==> src/rtl/case_conv_pkg.sv <==
// case_conv_pkg
//   Shared definitions for the case-converting two-requester scheduler:
//   mode encodings, arbiter state encoding and ASCII letter bounds.
package case_conv_pkg;

   typedef enum logic [1:0] {
      MODE_PASS  = 2'b00,
      MODE_UPPER = 2'b01,
      MODE_LOWER = 2'b10,
      MODE_SWAP  = 2'b11
   } mode_t;

   typedef enum logic [1:0] {
      ST_IDLE = 2'b00,
      ST_OWN0 = 2'b01,
      ST_OWN1 = 2'b10
   } arb_state_t;

   localparam logic [7:0] UPPER_LO = 8'h41;
   localparam logic [7:0] UPPER_HI = 8'h5A;
   localparam logic [7:0] LOWER_LO = 8'h61;
   localparam logic [7:0] LOWER_HI = 8'h7A;

endpackage

==> src/rtl/case_conv_core.sv <==
// case_conv_core
//   Purely combinational ASCII case converter. Only bytes inside the two
//   letter ranges are ever changed, and only bit 5 is flipped.
//   Ports:
//     i_byte  [7:0]  input byte
//     i_mode  [1:0]  pass / upper / lower / swap
//     o_byte  [7:0]  converted byte
module case_conv_core
   import case_conv_pkg::*;
(
   input  logic [7:0] i_byte,
   input  logic [1:0] i_mode,
   output logic [7:0] o_byte
);

   logic w_is_upper;
   logic w_is_lower;
   logic w_flip;

   assign w_is_upper = (i_byte >= UPPER_LO) && (i_byte <= UPPER_HI);
   assign w_is_lower = (i_byte >= LOWER_LO) && (i_byte <= LOWER_HI);

   always_comb begin
      w_flip = 1'b0;
      case (i_mode)
         MODE_UPPER: w_flip = w_is_lower;
         MODE_LOWER: w_flip = w_is_upper;
         MODE_SWAP:  w_flip = w_is_upper || w_is_lower;
         default:    w_flip = 1'b0;
      endcase
   end

   assign o_byte = i_byte ^ {2'b00, w_flip, 5'b00000};

endmodule

==> src/rtl/case_conv_sched.sv <==
// case_conv_sched
//   Two requesters share one case converter and one output register.
//   Handshake: a transfer happens on a rising edge where valid and ready are
//   both high; valid never waits on ready, and m_data/m_id hold while
//   m_valid is high and m_ready is low.
//   Arbitration is burst-limited round robin: the owner keeps the grant for
//   up to BURST consecutive bytes while the other side waits, and hands over
//   in the same cycle it stops (no idle cycle on a switch).
//   Ports:
//     clk, rst                      clock, async active-high reset
//     s0_valid/s0_data/s0_mode      requester 0 byte, mode
//     s0_ready                      requester 0 accepted
//     s1_*                          same for requester 1
//     m_valid/m_data/m_id/m_ready   converted byte output stream
//     busy                          any activity (held byte or pending input)
//     o_dbg_state [1:0]             arbiter state for observation
module case_conv_sched
   import case_conv_pkg::*;
#(
   parameter int BURST = 4
) (
   input  logic       clk,
   input  logic       rst,
   input  logic       s0_valid,
   input  logic [7:0] s0_data,
   input  logic [1:0] s0_mode,
   output logic       s0_ready,
   input  logic       s1_valid,
   input  logic [7:0] s1_data,
   input  logic [1:0] s1_mode,
   output logic       s1_ready,
   output logic       m_valid,
   output logic [7:0] m_data,
   output logic       m_id,
   input  logic       m_ready,
   output logic       busy,
   output logic [1:0] o_dbg_state
);

   localparam logic [3:0] BURST_C = 4'(BURST);

   arb_state_t r_state;
   logic [3:0] r_cnt;
   logic       r_last_id;
   logic       r_m_valid;
   logic [7:0] r_m_data;
   logic       r_m_id;

   logic       w_load_ok;
   logic       w_cnt_full;
   logic       w_gnt_vld;
   logic       w_gnt_id;
   logic       w_accept;
   arb_state_t w_own;
   logic [7:0] w_sel_data;
   logic [1:0] w_sel_mode;
   logic [7:0] w_conv;

   assign w_load_ok  = !r_m_valid || m_ready;
   assign w_cnt_full = (r_cnt >= BURST_C);

   // Grant is a function of current state and valids only, so a change of
   // owner is decided and served in the same cycle.
   always_comb begin
      w_gnt_vld = 1'b0;
      w_gnt_id  = 1'b0;
      case (r_state)
         ST_OWN0: begin
            if (s0_valid && (!w_cnt_full || !s1_valid)) begin
               w_gnt_vld = 1'b1;
               w_gnt_id  = 1'b0;
            end else if (s1_valid) begin
               w_gnt_vld = 1'b1;
               w_gnt_id  = 1'b1;
            end
         end
         ST_OWN1: begin
            if (s1_valid && (!w_cnt_full || !s0_valid)) begin
               w_gnt_vld = 1'b1;
               w_gnt_id  = 1'b1;
            end else if (s0_valid) begin
               w_gnt_vld = 1'b1;
               w_gnt_id  = 1'b0;
            end
         end
         default: begin
            if (s0_valid && s1_valid) begin
               w_gnt_vld = 1'b1;
               w_gnt_id  = ~r_last_id;
            end else if (s0_valid) begin
               w_gnt_vld = 1'b1;
               w_gnt_id  = 1'b0;
            end else if (s1_valid) begin
               w_gnt_vld = 1'b1;
               w_gnt_id  = 1'b1;
            end
         end
      endcase
   end

   // The granted requester is always valid, so ready doubles as the
   // acceptance strobe.
   assign w_accept = w_gnt_vld && w_load_ok && !rst;
   assign s0_ready = w_accept && !w_gnt_id;
   assign s1_ready = w_accept &&  w_gnt_id;

   assign w_own      = w_gnt_id ? ST_OWN1 : ST_OWN0;
   assign w_sel_data = w_gnt_id ? s1_data : s0_data;
   assign w_sel_mode = w_gnt_id ? s1_mode : s0_mode;

   case_conv_core u_core (
      .i_byte (w_sel_data),
      .i_mode (w_sel_mode),
      .o_byte (w_conv)
   );

   // Arbiter. cnt counts bytes served in the current ownership; the byte
   // that opens an ownership is its first, so a switch reloads cnt with 1.
   // With load_ok low the arbiter is frozen, except that losing all valids
   // always returns it to IDLE.
   always_ff @(posedge clk or posedge rst) begin
      if (rst) begin
         r_state   <= ST_IDLE;
         r_cnt     <= 4'd0;
         r_last_id <= 1'b1;
      end else if (!s0_valid && !s1_valid) begin
         r_state <= ST_IDLE;
         r_cnt   <= 4'd0;
      end else if (w_accept) begin
         r_last_id <= w_gnt_id;
         if (r_state == w_own) begin
            r_cnt <= w_cnt_full ? r_cnt : r_cnt + 4'd1;
         end else begin
            r_state <= w_own;
            r_cnt   <= 4'd1;
         end
      end
   end

   always_ff @(posedge clk or posedge rst) begin
      if (rst) begin
         r_m_valid <= 1'b0;
         r_m_data  <= 8'h00;
         r_m_id    <= 1'b0;
      end else if (w_load_ok) begin
         r_m_valid <= w_accept;
         if (w_accept) begin
            r_m_data <= w_conv;
            r_m_id   <= w_gnt_id;
         end
      end
   end

   assign m_valid     = r_m_valid;
   assign m_data      = r_m_data;
   assign m_id        = r_m_id;
   assign busy        = r_m_valid || s0_valid || s1_valid;
   assign o_dbg_state = r_state;

endmodule

==> config.mk <==
export PLATFORM = asap7
export DESIGN_NAME = case_conv_sched
export DESIGN_NICKNAME = d
export VERILOG_FILES = /design/src/rtl/case_conv_pkg.sv /design/src/rtl/case_conv_core.sv /design/src/rtl/case_conv_sched.sv
export SDC_FILE = /design/constraint.sdc
export NUM_CORES = 1
export LEC_CHECK = 0
export ABC_AREA = 1
export BUFFER_PORTS_ARGS = -buffer_cell BUFx3_ASAP7_75t_R
export CORE_ASPECT_RATIO = 1.5
export CORE_MARGIN = 2
export CORE_UTILIZATION = 50
export CORNER = BC
export CTS_CLUSTER_SIZE = 14
export DETAILED_ROUTE_END_ITERATION = 7
export HOLD_SLACK_MARGIN = 5.0
export PLACE_DENSITY_LB_ADDON = 0.2
export SYNTH_ARGS = -nofsm -noshare
export SYNTH_HDL_FRONTEND = slang
export SYNTH_SLANG_ARGS = --single-unit
==> constraint.sdc <==
# times in ps, capacitances in fF
create_clock -name clk -period 240 [get_ports clk]
set_input_delay 24 -clock clk [delete_from_list [all_inputs] [get_ports clk]]
set_output_delay 24 -clock clk [all_outputs]
set_load 2 [all_outputs]
==> asap7_excerpts/config.mk <==
# Some lines of asap7/config.mk
# A value set with ?= is a default, which the design's own settings replace.
export DONT_USE_CELLS          = *x1p*_ASAP7* *xp*_ASAP7*
export DONT_USE_CELLS          += SDF* ICG*
export IO_PLACER_H             ?= M4
export IO_PLACER_V             ?= M5
export MIN_ROUTING_LAYER       ?= M2
export MIN_CLK_ROUTING_LAYER   ?= M4
export MAX_ROUTING_LAYER       ?= M7
==> asap7_excerpts/tech.lef <==
# Some lines of asap7/lef/asap7_tech_1x_201209.lef
LAYER M1
  TYPE ROUTING ;
  DIRECTION VERTICAL ;
  PITCH 0.036 ;
  WIDTH 0.018 ;
END M1
LAYER M2
  TYPE ROUTING ;
  DIRECTION HORIZONTAL ;
  WIDTH 0.018 ;
  PITCH 0.045 0.036 ;
END M2
LAYER M3
  TYPE ROUTING ;
  DIRECTION VERTICAL ;
  PITCH 0.036 ;
  WIDTH 0.018 ;
END M3
LAYER M4
  TYPE ROUTING ;
  DIRECTION HORIZONTAL ;
  PITCH 0.048 ;
  WIDTH 0.024 ;
END M4
LAYER M5
  TYPE ROUTING ;
  DIRECTION VERTICAL ;
  PITCH 0.048 ;
  WIDTH 0.024 ;
END M5
LAYER M6
  TYPE ROUTING ;
  DIRECTION HORIZONTAL ;
  PITCH 0.064 ;
  WIDTH 0.032 ;
END M6
LAYER M7
  TYPE ROUTING ;
  DIRECTION VERTICAL ;
  PITCH 0.064 ;
  WIDTH 0.032 ;
  TYPE ROUTING ;
  DIRECTION VERTICAL ;
END M7
# Some lines of asap7/lef/asap7sc7p5t_28_R_1x_220121a.lef
SITE asap7sc7p5t
  CLASS CORE ;
  SIZE 0.054 BY 0.270 ;
END asap7sc7p5t
==> asap7_excerpts/setRC.tcl <==
# Some lines of asap7/setRC.tcl
# Resistance in kohm and capacitance in fF, per um of wire. Final timing uses extracted values instead.
set_layer_rc -layer M2 -resistance 4.62311E-02 -capacitance 1.84542E-01
set_layer_rc -layer M3 -resistance 3.63251E-02 -capacitance 1.53955E-01
set_layer_rc -layer M4 -resistance 2.03083E-02 -capacitance 1.89434E-01
set_layer_rc -layer M5 -resistance 1.93005E-02 -capacitance 1.71593E-01
set_layer_rc -layer M6 -resistance 1.18619E-02 -capacitance 1.76146E-01
set_layer_rc -layer M7 -resistance 1.25311E-02 -capacitance 1.47030E-01
set_wire_rc -signal -resistance 3.23151E-02 -capacitance 1.73323E-01
set_wire_rc -clock -resistance 5.13971E-02 -capacitance 1.44549E-01
==> asap7_excerpts/cells.lib <==
/* An excerpt, not the whole library; the values are those that the flow read. It holds, for a
   selection of cell families, the type with the most total area after synthesis (run 1). Some cells
   of the worst setup path after synthesis (run 1) are included. Delay tables are given for some
   arcs of that path, cut to the rows and columns near its slews and loads. The other tables are
   samples, cut to their first index points. All files have the units and conditions of the first.
   Other cells, attributes and tables are omitted. */
/* asap7/lib/NLDM/asap7sc7p5t_AO_RVT_FF_nldm_211120.lib.gz */
library (asap7sc7p5t_AO_RVT_FF_nldm_211120) {
  delay_model : table_lookup;
  capacitive_load_unit (1,ff);
  leakage_power_unit : "1pW";
  time_unit : "1ps";
  voltage_unit : "1V";
  input_threshold_pct_fall : 50;
  input_threshold_pct_rise : 50;
  nom_temperature : 0;
  nom_voltage : 0.77;
  output_threshold_pct_fall : 50;
  output_threshold_pct_rise : 50;
  slew_lower_threshold_pct_fall : 10;
  slew_lower_threshold_pct_rise : 10;
  slew_upper_threshold_pct_fall : 90;
  slew_upper_threshold_pct_rise : 90;
  operating_conditions (PVT_0P77V_0C) {
    process : 1;
    temperature : 0;
    voltage : 0.77;
  }
  lu_table_template (delay_template_7x7_x1) {
    variable_1 : input_net_transition;
    variable_2 : total_output_net_capacitance;
  }
  cell (AOI21x1_ASAP7_75t_R) {
    area : 0.11664;
    pin (Y) {
      direction : output;
      function : "(!A1 * !B) + (!A2 * !B)";
      timing () {
        related_pin : "A2";
        timing_sense : negative_unate;
        timing_type : combinational;
        cell_rise (delay_template_7x7_x1) {
          index_1 ("10, 20, 40");
          index_2 ("0.72, 1.44, 2.88, 5.76, 11.52");
          values ( \
            "8.77546, 10.6628, 14.3608, 21.6687, 36.3202", \
            "10.5845, 12.7651, 16.7629, 24.143, 38.7732", \
            "13.1869, 15.8286, 20.4805, 28.7235, 43.594" \
          );
        }
      }
    }
    pin (A1) {
      direction : input;
      capacitance : 1.23979;
      rise_capacitance : 1.22328;
      fall_capacitance : 1.23979;
    }
    pin (A2) {
      direction : input;
      capacitance : 1.08977;
      rise_capacitance : 1.08884;
      fall_capacitance : 1.08977;
    }
    pin (B) {
      direction : input;
      capacitance : 1.24162;
      rise_capacitance : 1.24162;
      fall_capacitance : 1.23913;
    }
  }
}
/* asap7/lib/NLDM/asap7sc7p5t_INVBUF_RVT_FF_nldm_220122.lib.gz */
library (asap7sc7p5t_INVBUF_RVT_FF_nldm_211120) {
  lu_table_template (delay_template_7x7_x1) {
    variable_1 : input_net_transition;
    variable_2 : total_output_net_capacitance;
  }
  cell (INVx1_ASAP7_75t_R) {
    area : 0.04374;
    pin (Y) {
      direction : output;
      function : "!A";
      timing () {
        related_pin : "A";
        timing_sense : negative_unate;
        timing_type : combinational;
        cell_fall (delay_template_7x7_x1) {
          index_1 ("20, 40");
          index_2 ("1.44, 2.88");
          values ( \
            "10.1602, 14.3589", \
            "13.0167, 18.6943" \
          );
        }
      }
    }
    pin (A) {
      direction : input;
      capacitance : 0.683716;
      rise_capacitance : 0.683678;
      fall_capacitance : 0.683716;
    }
  }
}
/* asap7/lib/NLDM/asap7sc7p5t_OA_RVT_FF_nldm_211120.lib.gz */
library (asap7sc7p5t_OA_RVT_FF_nldm_211120) {
  cell (OAI21x1_ASAP7_75t_R) {
    area : 0.11664;
    leakage_power () {
      value : 91.5746;
    }
    pin (Y) {
      direction : output;
      function : "(!A1 * !A2) + (!B)";
    }
    pin (A1) {
      direction : input;
      capacitance : 1.23921;
      rise_capacitance : 1.23921;
      fall_capacitance : 1.22492;
    }
    pin (A2) {
      direction : input;
      capacitance : 1.07892;
      rise_capacitance : 1.07761;
      fall_capacitance : 1.07892;
    }
    pin (B) {
      direction : input;
      capacitance : 1.37889;
      rise_capacitance : 1.37827;
      fall_capacitance : 1.37889;
    }
  }
}
/* asap7/lib/NLDM/asap7sc7p5t_SIMPLE_RVT_FF_nldm_211120.lib.gz */
library (asap7sc7p5t_SIMPLE_RVT_FF_nldm_250407) {
  lu_table_template (delay_template_7x7) {
    variable_1 : input_net_transition;
    variable_2 : total_output_net_capacitance;
  }
  cell (NAND2x1_ASAP7_75t_R) {
    area : 0.08748;
    cell_leakage_power : 73.0228;
    leakage_power () {
      value : 73.0228;
    }
    pin (Y) {
      direction : output;
      function : "(!A) + (!B)";
    }
    pin (A) {
      direction : input;
      capacitance : 1.07898;
      rise_capacitance : 1.07898;
      fall_capacitance : 1.04531;
    }
    pin (B) {
      direction : input;
      capacitance : 1.08055;
      rise_capacitance : 1.07894;
      fall_capacitance : 1.08055;
    }
  }
  cell (NAND2x2_ASAP7_75t_R) {
    area : 0.1458;
    pin (Y) {
      direction : output;
      function : "(!A) + (!B)";
      timing () {
        related_pin : "B";
        timing_sense : negative_unate;
        timing_type : combinational;
        cell_fall (delay_template_7x7) {
          index_1 ("5, 10, 20, 40");
          index_2 ("1.44, 2.88");
          values ( \
            "5.19586, 6.74077", \
            "6.33679, 8.18775", \
            "7.66387, 10.1078", \
            "9.16517, 12.4305" \
          );
        }
      }
    }
    pin (A) {
      direction : input;
      capacitance : 2.09909;
      rise_capacitance : 2.09909;
      fall_capacitance : 2.03619;
    }
    pin (B) {
      direction : input;
      capacitance : 2.22176;
      rise_capacitance : 2.21795;
      fall_capacitance : 2.22176;
    }
  }
  cell (NOR2x1_ASAP7_75t_R) {
    area : 0.08748;
    pin (Y) {
      direction : output;
      function : "(!A * !B)";
      timing () {
        related_pin : "B";
        timing_sense : negative_unate;
        timing_type : combinational;
        cell_fall (delay_template_7x7) {
          index_1 ("5, 10, 20");
          index_2 ("0.72, 1.44, 2.88");
          values ( \
            "5.76459, 7.58798, 11.061", \
            "7.09374, 9.07232, 12.5792", \
            "8.81029, 11.4265, 15.6103" \
          );
        }
      }
    }
    pin (A) {
      direction : input;
      capacitance : 1.08944;
      rise_capacitance : 1.05275;
      fall_capacitance : 1.08944;
    }
    pin (B) {
      direction : input;
      capacitance : 1.10419;
      rise_capacitance : 1.10419;
      fall_capacitance : 1.10223;
    }
  }
}
/* asap7/lib/NLDM/asap7sc7p5t_SEQ_RVT_FF_nldm_220123.lib */
library (asap7sc7p5t_SEQ_RVT_FF_nldm_220123) {
  power_lut_template (passive_power_template_7x1) {
    variable_1 : input_transition_time;
  }
  cell (DFFASRHQNx1_ASAP7_75t_R) {
    area : 0.37908;
    leakage_power () {
      value : 190.671;
    }
    pin (QN) {
      direction : output;
      function : "IQN";
    }
    pin (CLK) {
      direction : input;
      capacitance : 0.503152;
      rise_capacitance : 0.503152;
      fall_capacitance : 0.502958;
      internal_power () {
        when : "(!D * !RESETN * !SETN * !QN)";
        rise_power (passive_power_template_7x1) {
          index_1 ("5, 10, 20");
          values ( \
            "0.3345, 0.32966, 0.324972" \
          );
        }
      }
    }
    pin (D) {
      direction : input;
      capacitance : 0.623429;
      rise_capacitance : 0.623429;
      fall_capacitance : 0.620511;
    }
    pin (RESETN) {
      direction : input;
      capacitance : 0.802909;
      rise_capacitance : 0.802909;
      fall_capacitance : 0.800303;
    }
    pin (SETN) {
      direction : input;
      capacitance : 1.16446;
      rise_capacitance : 1.16211;
      fall_capacitance : 1.16446;
    }
    ff (IQN,IQNN) {
      clear : "!SETN";
      clocked_on : "CLK";
      next_state : "!D";
      preset : "!RESETN";
    }
  }
}
* Cells and area after synthesis (run 1), for the excerpt's cell types
** Instances and area
- DFFASRHQNx1 :: count 17, total area 6.444 µm²
- NAND2x1 :: count 36, total area 3.149 µm²
- OAI21x1 :: count 24, total area 2.799 µm²
- NOR2x1 :: count 20, total area 1.750 µm²
- INVx1 :: count 36, total area 1.575 µm²
- NAND2x2 :: count 10, total area 1.458 µm²
- AOI21x1 :: count 7, total area 0.816 µm²
- other types (17) :: count 45, total area 4.593 µm²
- total :: count 195, total area 22.584 µm²

* Worst setup path after synthesis (run 1), arc by arc
OpenSTA, ideal clock, no wires.
** Launch
- Path kind :: register to register
- Clock arrival at the launching flip-flop :: 0.0 ps
** Arcs
- DFFASRHQNx1 :: pins CLK -> QN, edge in and out rise -> fall, slew at the input 0.0 ps, output load 4.29 fF, arc delay 49.9 ps
- NAND2x2 :: pins A -> Y, edge in and out fall -> rise, slew at the input 33.5 ps, output load 2.98 fF, arc delay 18.1 ps
- INVx1 :: pins A -> Y, edge in and out rise -> fall, slew at the input 20.1 ps, output load 2.22 fF, arc delay 12.5 ps
- NOR2x2 :: pins B -> Y, edge in and out fall -> rise, slew at the input 15.4 ps, output load 2.36 fF, arc delay 10.0 ps
- NOR2x1 :: pins A -> Y, edge in and out rise -> fall, slew at the input 12.8 ps, output load 1.09 fF, arc delay 10.1 ps
- AOI21x1 :: pins A2 -> Y, edge in and out fall -> rise, slew at the input 11.2 ps, output load 9.99 fF, arc delay 32.7 ps
- BUFx12f :: pins A -> Y, edge in and out rise -> rise, slew at the input 65.6 ps, output load 15.37 fF, arc delay 25.1 ps
- NAND2x2 :: pins B -> Y, edge in and out rise -> fall, slew at the input 14.1 ps, output load 2.04 fF, arc delay 7.7 ps
- NAND2x2 :: pins A -> Y, edge in and out fall -> rise, slew at the input 9.6 ps, output load 3.70 fF, arc delay 12.4 ps
- AOI21x1 :: pins A1 -> Y, edge in and out rise -> fall, slew at the input 16.6 ps, output load 1.05 fF, arc delay 9.8 ps
- NAND2x1 :: pins A -> Y, edge in and out fall -> rise, slew at the input 11.9 ps, output load 1.10 fF, arc delay 11.0 ps
- NOR2x1 :: pins B -> Y, edge in and out rise -> fall, slew at the input 12.8 ps, output load 1.09 fF, arc delay 8.7 ps
- AOI21x1 :: pins A2 -> Y, edge in and out fall -> rise, slew at the input 10.6 ps, output load 1.24 fF, arc delay 10.3 ps
- OAI21x1 :: pins A1 -> Y, edge in and out rise -> fall, slew at the input 14.7 ps, output load 2.22 fF, arc delay 10.6 ps
- NAND2x2 :: pins B -> Y, edge in and out fall -> rise, slew at the input 17.0 ps, output load 0.62 fF, arc delay 8.0 ps
** End of the path
- Data arrival time :: 236.9 ps
- Required time :: 225.0 ps
- Setup slack :: -11.9 ps

==> results.py, run 1 <==
metrics = {
    "power": {
        "finalPower_w": 0.000654,
        "p_leak_nw": 17.3,
        "power.density_nw_per_um2": 21000,
        "ir_worst_vdd_uv": 9810,
    },
    "logic_synthesis": {
        "yosysUniqueCellTypes": 24,
        "synth_area_sq_um": 22.6,
        "async_flop_share": 1.00,
        "synth_area_leaders": "DFFASRHQNx1, NAND2x1, OAI21x1",
        "synthFlopType": "DFFASRHQNx1",
        "synth_top_area_frac": 0.285,
        "synth.avg_cell_area_sq_um": 0.116,
        "yosysSeqAreaShare": 0.285,
        "syn_inst": 195,
        "yosys.area.top_type": "DFFASRHQNx1",
        "synth.cells.most_frequent": "INVx1, NAND2x1, OAI21x1",
        "ys_ff_latch": 17,
        "ys_warn_count": 1,
    },
    "global_route": {
        "grt_use_total": 0.0506,
        "grt_pass1_wl_um": 778,
        "grt_pass1_vias": 1784,
        "grt_max_degree": 18,
        "grt_overflow_total": 0,
    },
    "setup_path": {
        "critPathTopFamily": "simple AND/OR/NAND/NOR gates",
        "cp.buffers_inverters": 3,
        "crit_type": "reg -> reg",
        "crit_path_start_kind": "flip-flop",
        "r2r_start": "o_dbg_state[1]$_DFFE_PP0P_",
        "cp_cell_sequence": "INVx4 > NAND2x2 > OAI21x1 > NOR2x1 > AOI21x1 > BUFx6f > NAND2x2 > OAI21x1 > BUFx3 > NOR2x1 > NAND2x1 > NAND2x1 > NOR3x1 > OAI21x1 > NAND2x2",
        "crit_required_ps": 261,
        "reg2reg_to": "m_data[5]$_DFFE_PP0P_",
        "cp-end-kind": "flip-flop",
        "worstPathArrival_ps": 269,
        "rrSetupSlack_ps": -8,
        "cp_max_fo": 8,
        "max_stage_delay_ps": 58,
        "ff2ff_path_depth": 15,
        "cp_slowest_cell": "DFFASRHQNx1",
    },
    "final_layout": {
        "fin_nets": 305,
        "drive_above_1_share": 0.369,
        "nFillCells": 250,
        "area_growth_pct": 38.2,
        "diodes": 0,
    },
    "timing": {
        "tightest_slew_ps": 107,
        "worst_clock_skew_ps": 3.40,
        "setup_viol": 5,
        "max_freq_mhz": 4030,
        "finalHoldViolCount": 0,
        "slew_viol_final": 0,
        "min_period_ps": 248,
        "post-route-period-util": 1.03,
        "layout_setup_ws_ps": -8.07,
        "relSlewSlack": 0.665,
        "rsz0062_at_grt": "true",
        "fin_tns_setup_ps": -18.7,
    },
    "routing": {
        "route.m4.wl_um": 32,
        "dr.pass1.iters": 2,
        "post_drt_wl_per_cell_um": 1.38,
        "drc": 0,
        "first_iter_violations": 23,
        "drt-m2-wl_um": 157,
        "postRouteAntennaNets": 0,
        "via_per_inst": 5.20,
        "vias": 1751,
        "drt_wl_total_um": 464,
        "dr_wl_m3_um": 254,
    },
    "clock_tree": {
        "clk_latency_ps": 34,
        "cts_made_buffers": 3,
        "clkTransAtPathRegs_ps": 24,
        "clock-sinks": 17,
        "cts_tree": "done",
        "cts_htree_levels": 1,
        "cts_root_buf": "BUFx2",
        "clockBufferDepth": 2,
    },
    "placed_design": {
        "dp_hpwl_um": 395,
        "gp_congestion": 0.493,
        "port_buffers": 39,
    },
    "floorplanning": {
        "ioPinCount": 40,
        "initial_core_util": 0.534,
        "die_area_sq_um": 116,
        "num_rows": 29,
        "die_h_um": 12.2,
        "core-area_sq_um": 42.3,
        "die_x_um": 9.49,
    },
    "run": {
        "maxCapViolCount": 0,
    },
    "hold_path": {
        "hp-class": "in -> async",
    },
    "outcome": {
        "failed_checks": "negative setup slack",
        "status": "finished with violations",
    },
}
-- where the power goes --
group          leakage (nW)  internal (W)  switching (W)   total, W
logic                  15.0      0.000196       0.000223   0.000418
clock network         0.359     0.0000450      0.0000352  0.0000801
registers              1.92      0.000131      0.0000242   0.000155
-- worst max path at each step --
stage                               start                    end  slack (ps)  cells past startpoint
2_1_floorplan  o_dbg_state[0]$_DFFE_PP0P_   r_cnt[1]$_DFFE_PP0P_         -11                     12
3_3_place_gp   o_dbg_state[1]$_DFFE_PP0P_  m_data[5]$_DFFE_PP0P_         0.2                     16
3_5_place_dp   o_dbg_state[1]$_DFFE_PP0P_  m_data[5]$_DFFE_PP0P_          -3                     14
4_1_cts        o_dbg_state[1]$_DFFE_PP0P_  m_data[5]$_DFFE_PP0P_          -5                     16
5_1_grt        o_dbg_state[1]$_DFFE_PP0P_  m_data[5]$_DFFE_PP0P_         -17                     16
6_report       o_dbg_state[1]$_DFFE_PP0P_  m_data[5]$_DFFE_PP0P_          -8                     15
-- worst reg2reg max path, stage by stage, from the launching register on --
cell         delay, ps
DFFASRHQNx1         58
INVx4               13
NAND2x2              9
OAI21x1             12
NOR2x1              10
AOI21x1             19
BUFx6f              21
NAND2x2             10
OAI21x1              8
BUFx3               16
NOR2x1               7
NAND2x1             12
NAND2x1              9
NOR3x1              10
OAI21x1             11
NAND2x2              9
-- cells by family (layout without fill, tap and decap cells) --
group                  count (synthesis)  count (layout)  synth area share
other                                  1              17           0.00194
AOI/OAI and AO/OA                     50              50             0.236
DFF                                   17              17             0.285
buffers and inverters                 47             115             0.118
and+or+nand+nor                       80              80             0.358
-- area by class of cell --
cell class	instances	area [sq um]	area share
Inverter	42	2.01	0.0645
Sequential cell	17	6.44	0.207
Tie cell	17	0.744	0.0238
Multi-Input combinational cell	130	13.5	0.434
Timing Repair Buffer	69	6.31	0.202
Tap cell	58	1.69	0.0542
Clock buffer	4	0.452	0.0145
-- registers in the layout, summed over array words and instances (netlist names) --
register     flops
m_id             1
m_valid          1
r_last_id        1
o_dbg_state      2
r_cnt            4
m_data           8
-- metrics by stage --
step / area, sq um / worst slack, ps / hold slack, ps / instances / util
floorplan: 23.3 / -11.3 / 31.1 / 211 / -
global placement: 29.7 / 0.177 / 42.0 / 324 / 0.703
detailed placement: 29.7 / -2.66 / 42.4 / 324 / 0.703
CTS: 30.8 / -5.19 / 12.7 / 335 / 0.729
global route: 31.2 / -17.4 / 12.7 / 337 / 0.738
finish: 31.2 / -8.07 / 12.2 / 337 / 0.738
-- cells in the final DEF, fill, tap and decap left out, drive strengths merged --
master     netlist  routed
NOR2            24      24
AND3             1       1
BUF              5      73
AND2             5       5
OR2              1       1
OA21             1       1
INV             42      42
DFFASRHQN       17      17
NOR3             3       3
OAI21           24      24
AOI21            7       7
AO22             1       1
TIEHI            1      17
AO21            17      17
NAND2           46      46
-- layer usage --
layer  up-vias  global-route usage  part of all wire
M7           -                   0                 0
M6           0                   0                 0
M5           0              0.0193             0.043
M4          17              0.0131             0.069
M3          67               0.114              0.55
M2         925              0.0956              0.34
M1         742                   -                 -
-- timing repair --
item,4_1_cts,5_1_grt
setup buffers,5,2
pin swaps,3,6
hold buffers,1,0
gates cloned,1,0
endpoints found under the setup margin,3,9
gates resized for setup,2,5
endpoints found under the hold margin,1,0
(Power assumes the default switching activity.)
==> inputs of run 2 (changes only) <==
ABC_AREA = not set   (was 1)
CORE_UTILIZATION = 47   (was 50)
SETUP_SLACK_MARGIN = 20.0   (was not set)
==> run 2 against run 1 <==
  * The flow now finishes without violations
  * Synthesized cell count decreased by 32%
  * Via count is 12% lower
  * First-iteration DRC count grew 70%
  * Final cell count decreased by 24%
  * Register-to-register slack improved by 18 ps
  * Critical endpoint is now s0_ready
  * Synthesized area down 25%
  * Clock skew shrank 0.83 ps
  * Sequential power grew 3%
==> results.py, run 2 <==
metrics = {
    "routing": {
        "vias": 1536,
        "dr_wl_m3_um": 244,
        "drt-m2-wl_um": 118,
        "drc": 0,
        "route.m4.wl_um": 66,
        "postRouteAntennaNets": 0,
        "via_per_inst": 5.98,
        "post_drt_wl_per_cell_um": 1.77,
        "first_iter_violations": 39,
        "drt_wl_total_um": 454,
        "dr.pass1.iters": 2,
    },
    "logic_synthesis": {
        "synth_most_common_cell": "INVx1",
        "async_flop_share": 1.00,
        "yosys.area.top_type": "DFFASRHQNx1",
        "synth.avg_cell_area_sq_um": 0.128,
        "yosysSeqAreaShare": 0.378,
        "yosysUniqueCellTypes": 31,
        "ys_warn_count": 1,
        "ys_ff_latch": 17,
        "synth.cells.most_frequent": "INVx1, DFFASRHQNx1, OA211x2",
        "syn_inst": 133,
        "synthFlopType": "DFFASRHQNx1",
        "synth_area_leaders": "DFFASRHQNx1, OA211x2, INVx1",
        "synth_area_sq_um": 17.0,
        "synth_top_area_frac": 0.378,
    },
    "timing": {
        "hold_ws_ps": 10.1,
        "tightest_slew_ps": 70.7,
        "setup_viol": 0,
        "worst_clock_skew_ps": 2.58,
        "fin_tns_setup_ps": 0,
        "min_period_ps": 230,
        "relSlewSlack": 0.779,
        "slew_viol_final": 0,
        "max_freq_mhz": 4350,
        "rsz0062_at_grt": "true",
        "post-route-period-util": 0.958,
        "finalHoldViolCount": 0,
        "layout_setup_ws_ps": 10.1,
    },
    "final_layout": {
        "final_common_cell": "BUFx3",
        "fin_nets": 231,
        "layout_common_cells": "BUFx3, INVx1, DFFASRHQNx1, TIEHIx1, OA211x2",
        "largest_reg_flops": 8,
        "regArea_sq_um": 6.44,
        "stdcell_area_sq_um": 24.6,
        "diodes": 0,
        "area_growth_pct": 44.4,
        "multi_input_area_sq_um": 9.00,
        "nFillCells": 172,
        "drive_above_1_share": 0.463,
    },
    "global_route": {
        "grt_pass1_vias": 1520,
        "grt_overflow_total": 0,
        "grt_pass1_wl_um": 707,
        "grt_use_total": 0.0548,
        "grt_max_degree": 18,
    },
    "power": {
        "p_leak_nw": 13.9,
        "power.density_nw_per_um2": 20800,
        "ir_worst_vdd_uv": 7470,
    },
    "setup_path": {
        "crit_type": "reg -> out",
        "ff2ff_path_depth": 8,
        "cp_max_fo": 4,
        "cp-end-kind": "output port",
        "crit_path_start_kind": "flip-flop",
        "worstPathArrival_ps": 206,
        "crit_required_ps": 216,
    },
    "floorplanning": {
        "initial_core_util": 0.499,
        "ioPinCount": 40,
        "die_x_um": 8.91,
        "die_area_sq_um": 101,
        "num_rows": 26,
        "die_h_um": 11.4,
        "core-area_sq_um": 34.1,
    },
    "clock_tree": {
        "clkTransAtPathRegs_ps": 23,
        "cts_made_buffers": 3,
        "cts_htree_levels": 1,
        "cts_tree": "done",
        "cts_root_buf": "BUFx2",
        "clk_latency_ps": 33,
        "clockBufferDepth": 2,
        "clock-sinks": 17,
    },
    "placed_design": {
        "gp_congestion": 0.532,
        "postPlaceCellArea_sq_um": 22.7,
        "port_buffers": 39,
        "dp_hpwl_um": 364,
        "post-place-ws_ps": 7.06,
    },
    "hold_path": {
        "hp-class": "in -> reg",
        "worstHoldPathCells": 3,
    },
    "outcome": {
        "status": "finished clean",
    },
    "run": {
        "maxCapViolCount": 0,
    },
}
==> run 2: changes by cell type after synthesis, moves of 4 or more <==
| cell | delta |
|---|---|
| NAND2x1 | -26 |
| OAI21x1 | -21 |
| NOR2x1 | -16 |
| OA211x2 | +12 |
| INVx1 | -11 |
| AO21x1 | -9 |
| NAND2x2 | -8 |
| OR3x1 | +7 |
| NOR2x2 | -4 |
==> run 2: per-layer routing <==
metal	track usage	up-vias	share of wire
M1	-	581	-
M2	0.0846	818	0.26
M3	0.123	116	0.54
M4	0.0374	21	0.15
M5	0.0204	0	0.053
M6	0	0	0
M7	0	-	0
==> run 2: worst max-delay path, stage by stage (launching register included) <==
cell         delay, ps
DFFASRHQNx1         58
INVx4                8
MAJx2               21
AO221x2             31
NAND2x2             13
BUFx6f              15
AND2x4              13
BUFx3               13
==> run 2: report_power, final <==
part           switching, W  total (W)  internal [W]
sequential        0.0000287   0.000160      0.000132
clock             0.0000356  0.0000807     0.0000450
combinational      0.000123   0.000272      0.000148
total              0.000188   0.000513      0.000325
==> run 2: area by class of cell <==
cell class              instances  share of cell area
clock buffers                   4              0.0184
inverters                      27              0.0504
multi-input cells              84               0.366
flip-flops and latches         17               0.262
well taps                      52              0.0616
tie cells                      17              0.0302
repair buffers                 56               0.212
==> run 2: kinds of logic (layout without fill, tap and decap cells) <==
group                    after synthesis  in the layout  synth area share
flip-flops                            17             17             0.378
XOR/XNOR                               1              1           0.00942
AO/OA/AOI/OAI                         40             40             0.269
other                                  1             17           0.00257
adder cells (fa/ha/maj)                1              1           0.00771
buffers and inverters                 31             87            0.0950
AND/OR/NAND/NOR                       42             42             0.238
==> run 2: repair_timing <==
action                                  CTS  global route
pin swaps                                 6             3
cloned                                    0             1
hold buffers                              0             0
hold endpoints to repair                  0             0
setup buffers                             8             4
endpoints found under the setup margin   13            13
resized for setup                         6             1
==> run 2: final timing paths <==
path | slack [ps] | end | from
max | 10 | s0_ready | o_dbg_state[1]$_DFFE_PP0P_
min | 10 | m_valid$_DFFE_PP0P_ | m_ready
max reg2reg | 10 | r_cnt[0]$_DFFE_PP0P_ | o_dbg_state[1]$_DFFE_PP0P_
min reg2reg | 40 | m_data[3]$_DFFE_PP0P_ | m_data[3]$_DFFE_PP0P_
max in group asynchronous | 199 | r_last_id$_DFFE_PP1P_ | rst
min in group asynchronous | 11 | m_valid$_DFFE_PP0P_ | rst
==> run 2: stage by stage <==
step	cells	power, W	util
floorplan	149	0.000324	-
global placement	240	0.000385	0.665
finish	257	0.000513	0.721
global route	257	0.000530	0.721
CTS	252	0.000497	0.704
detailed placement	240	0.000390	0.665
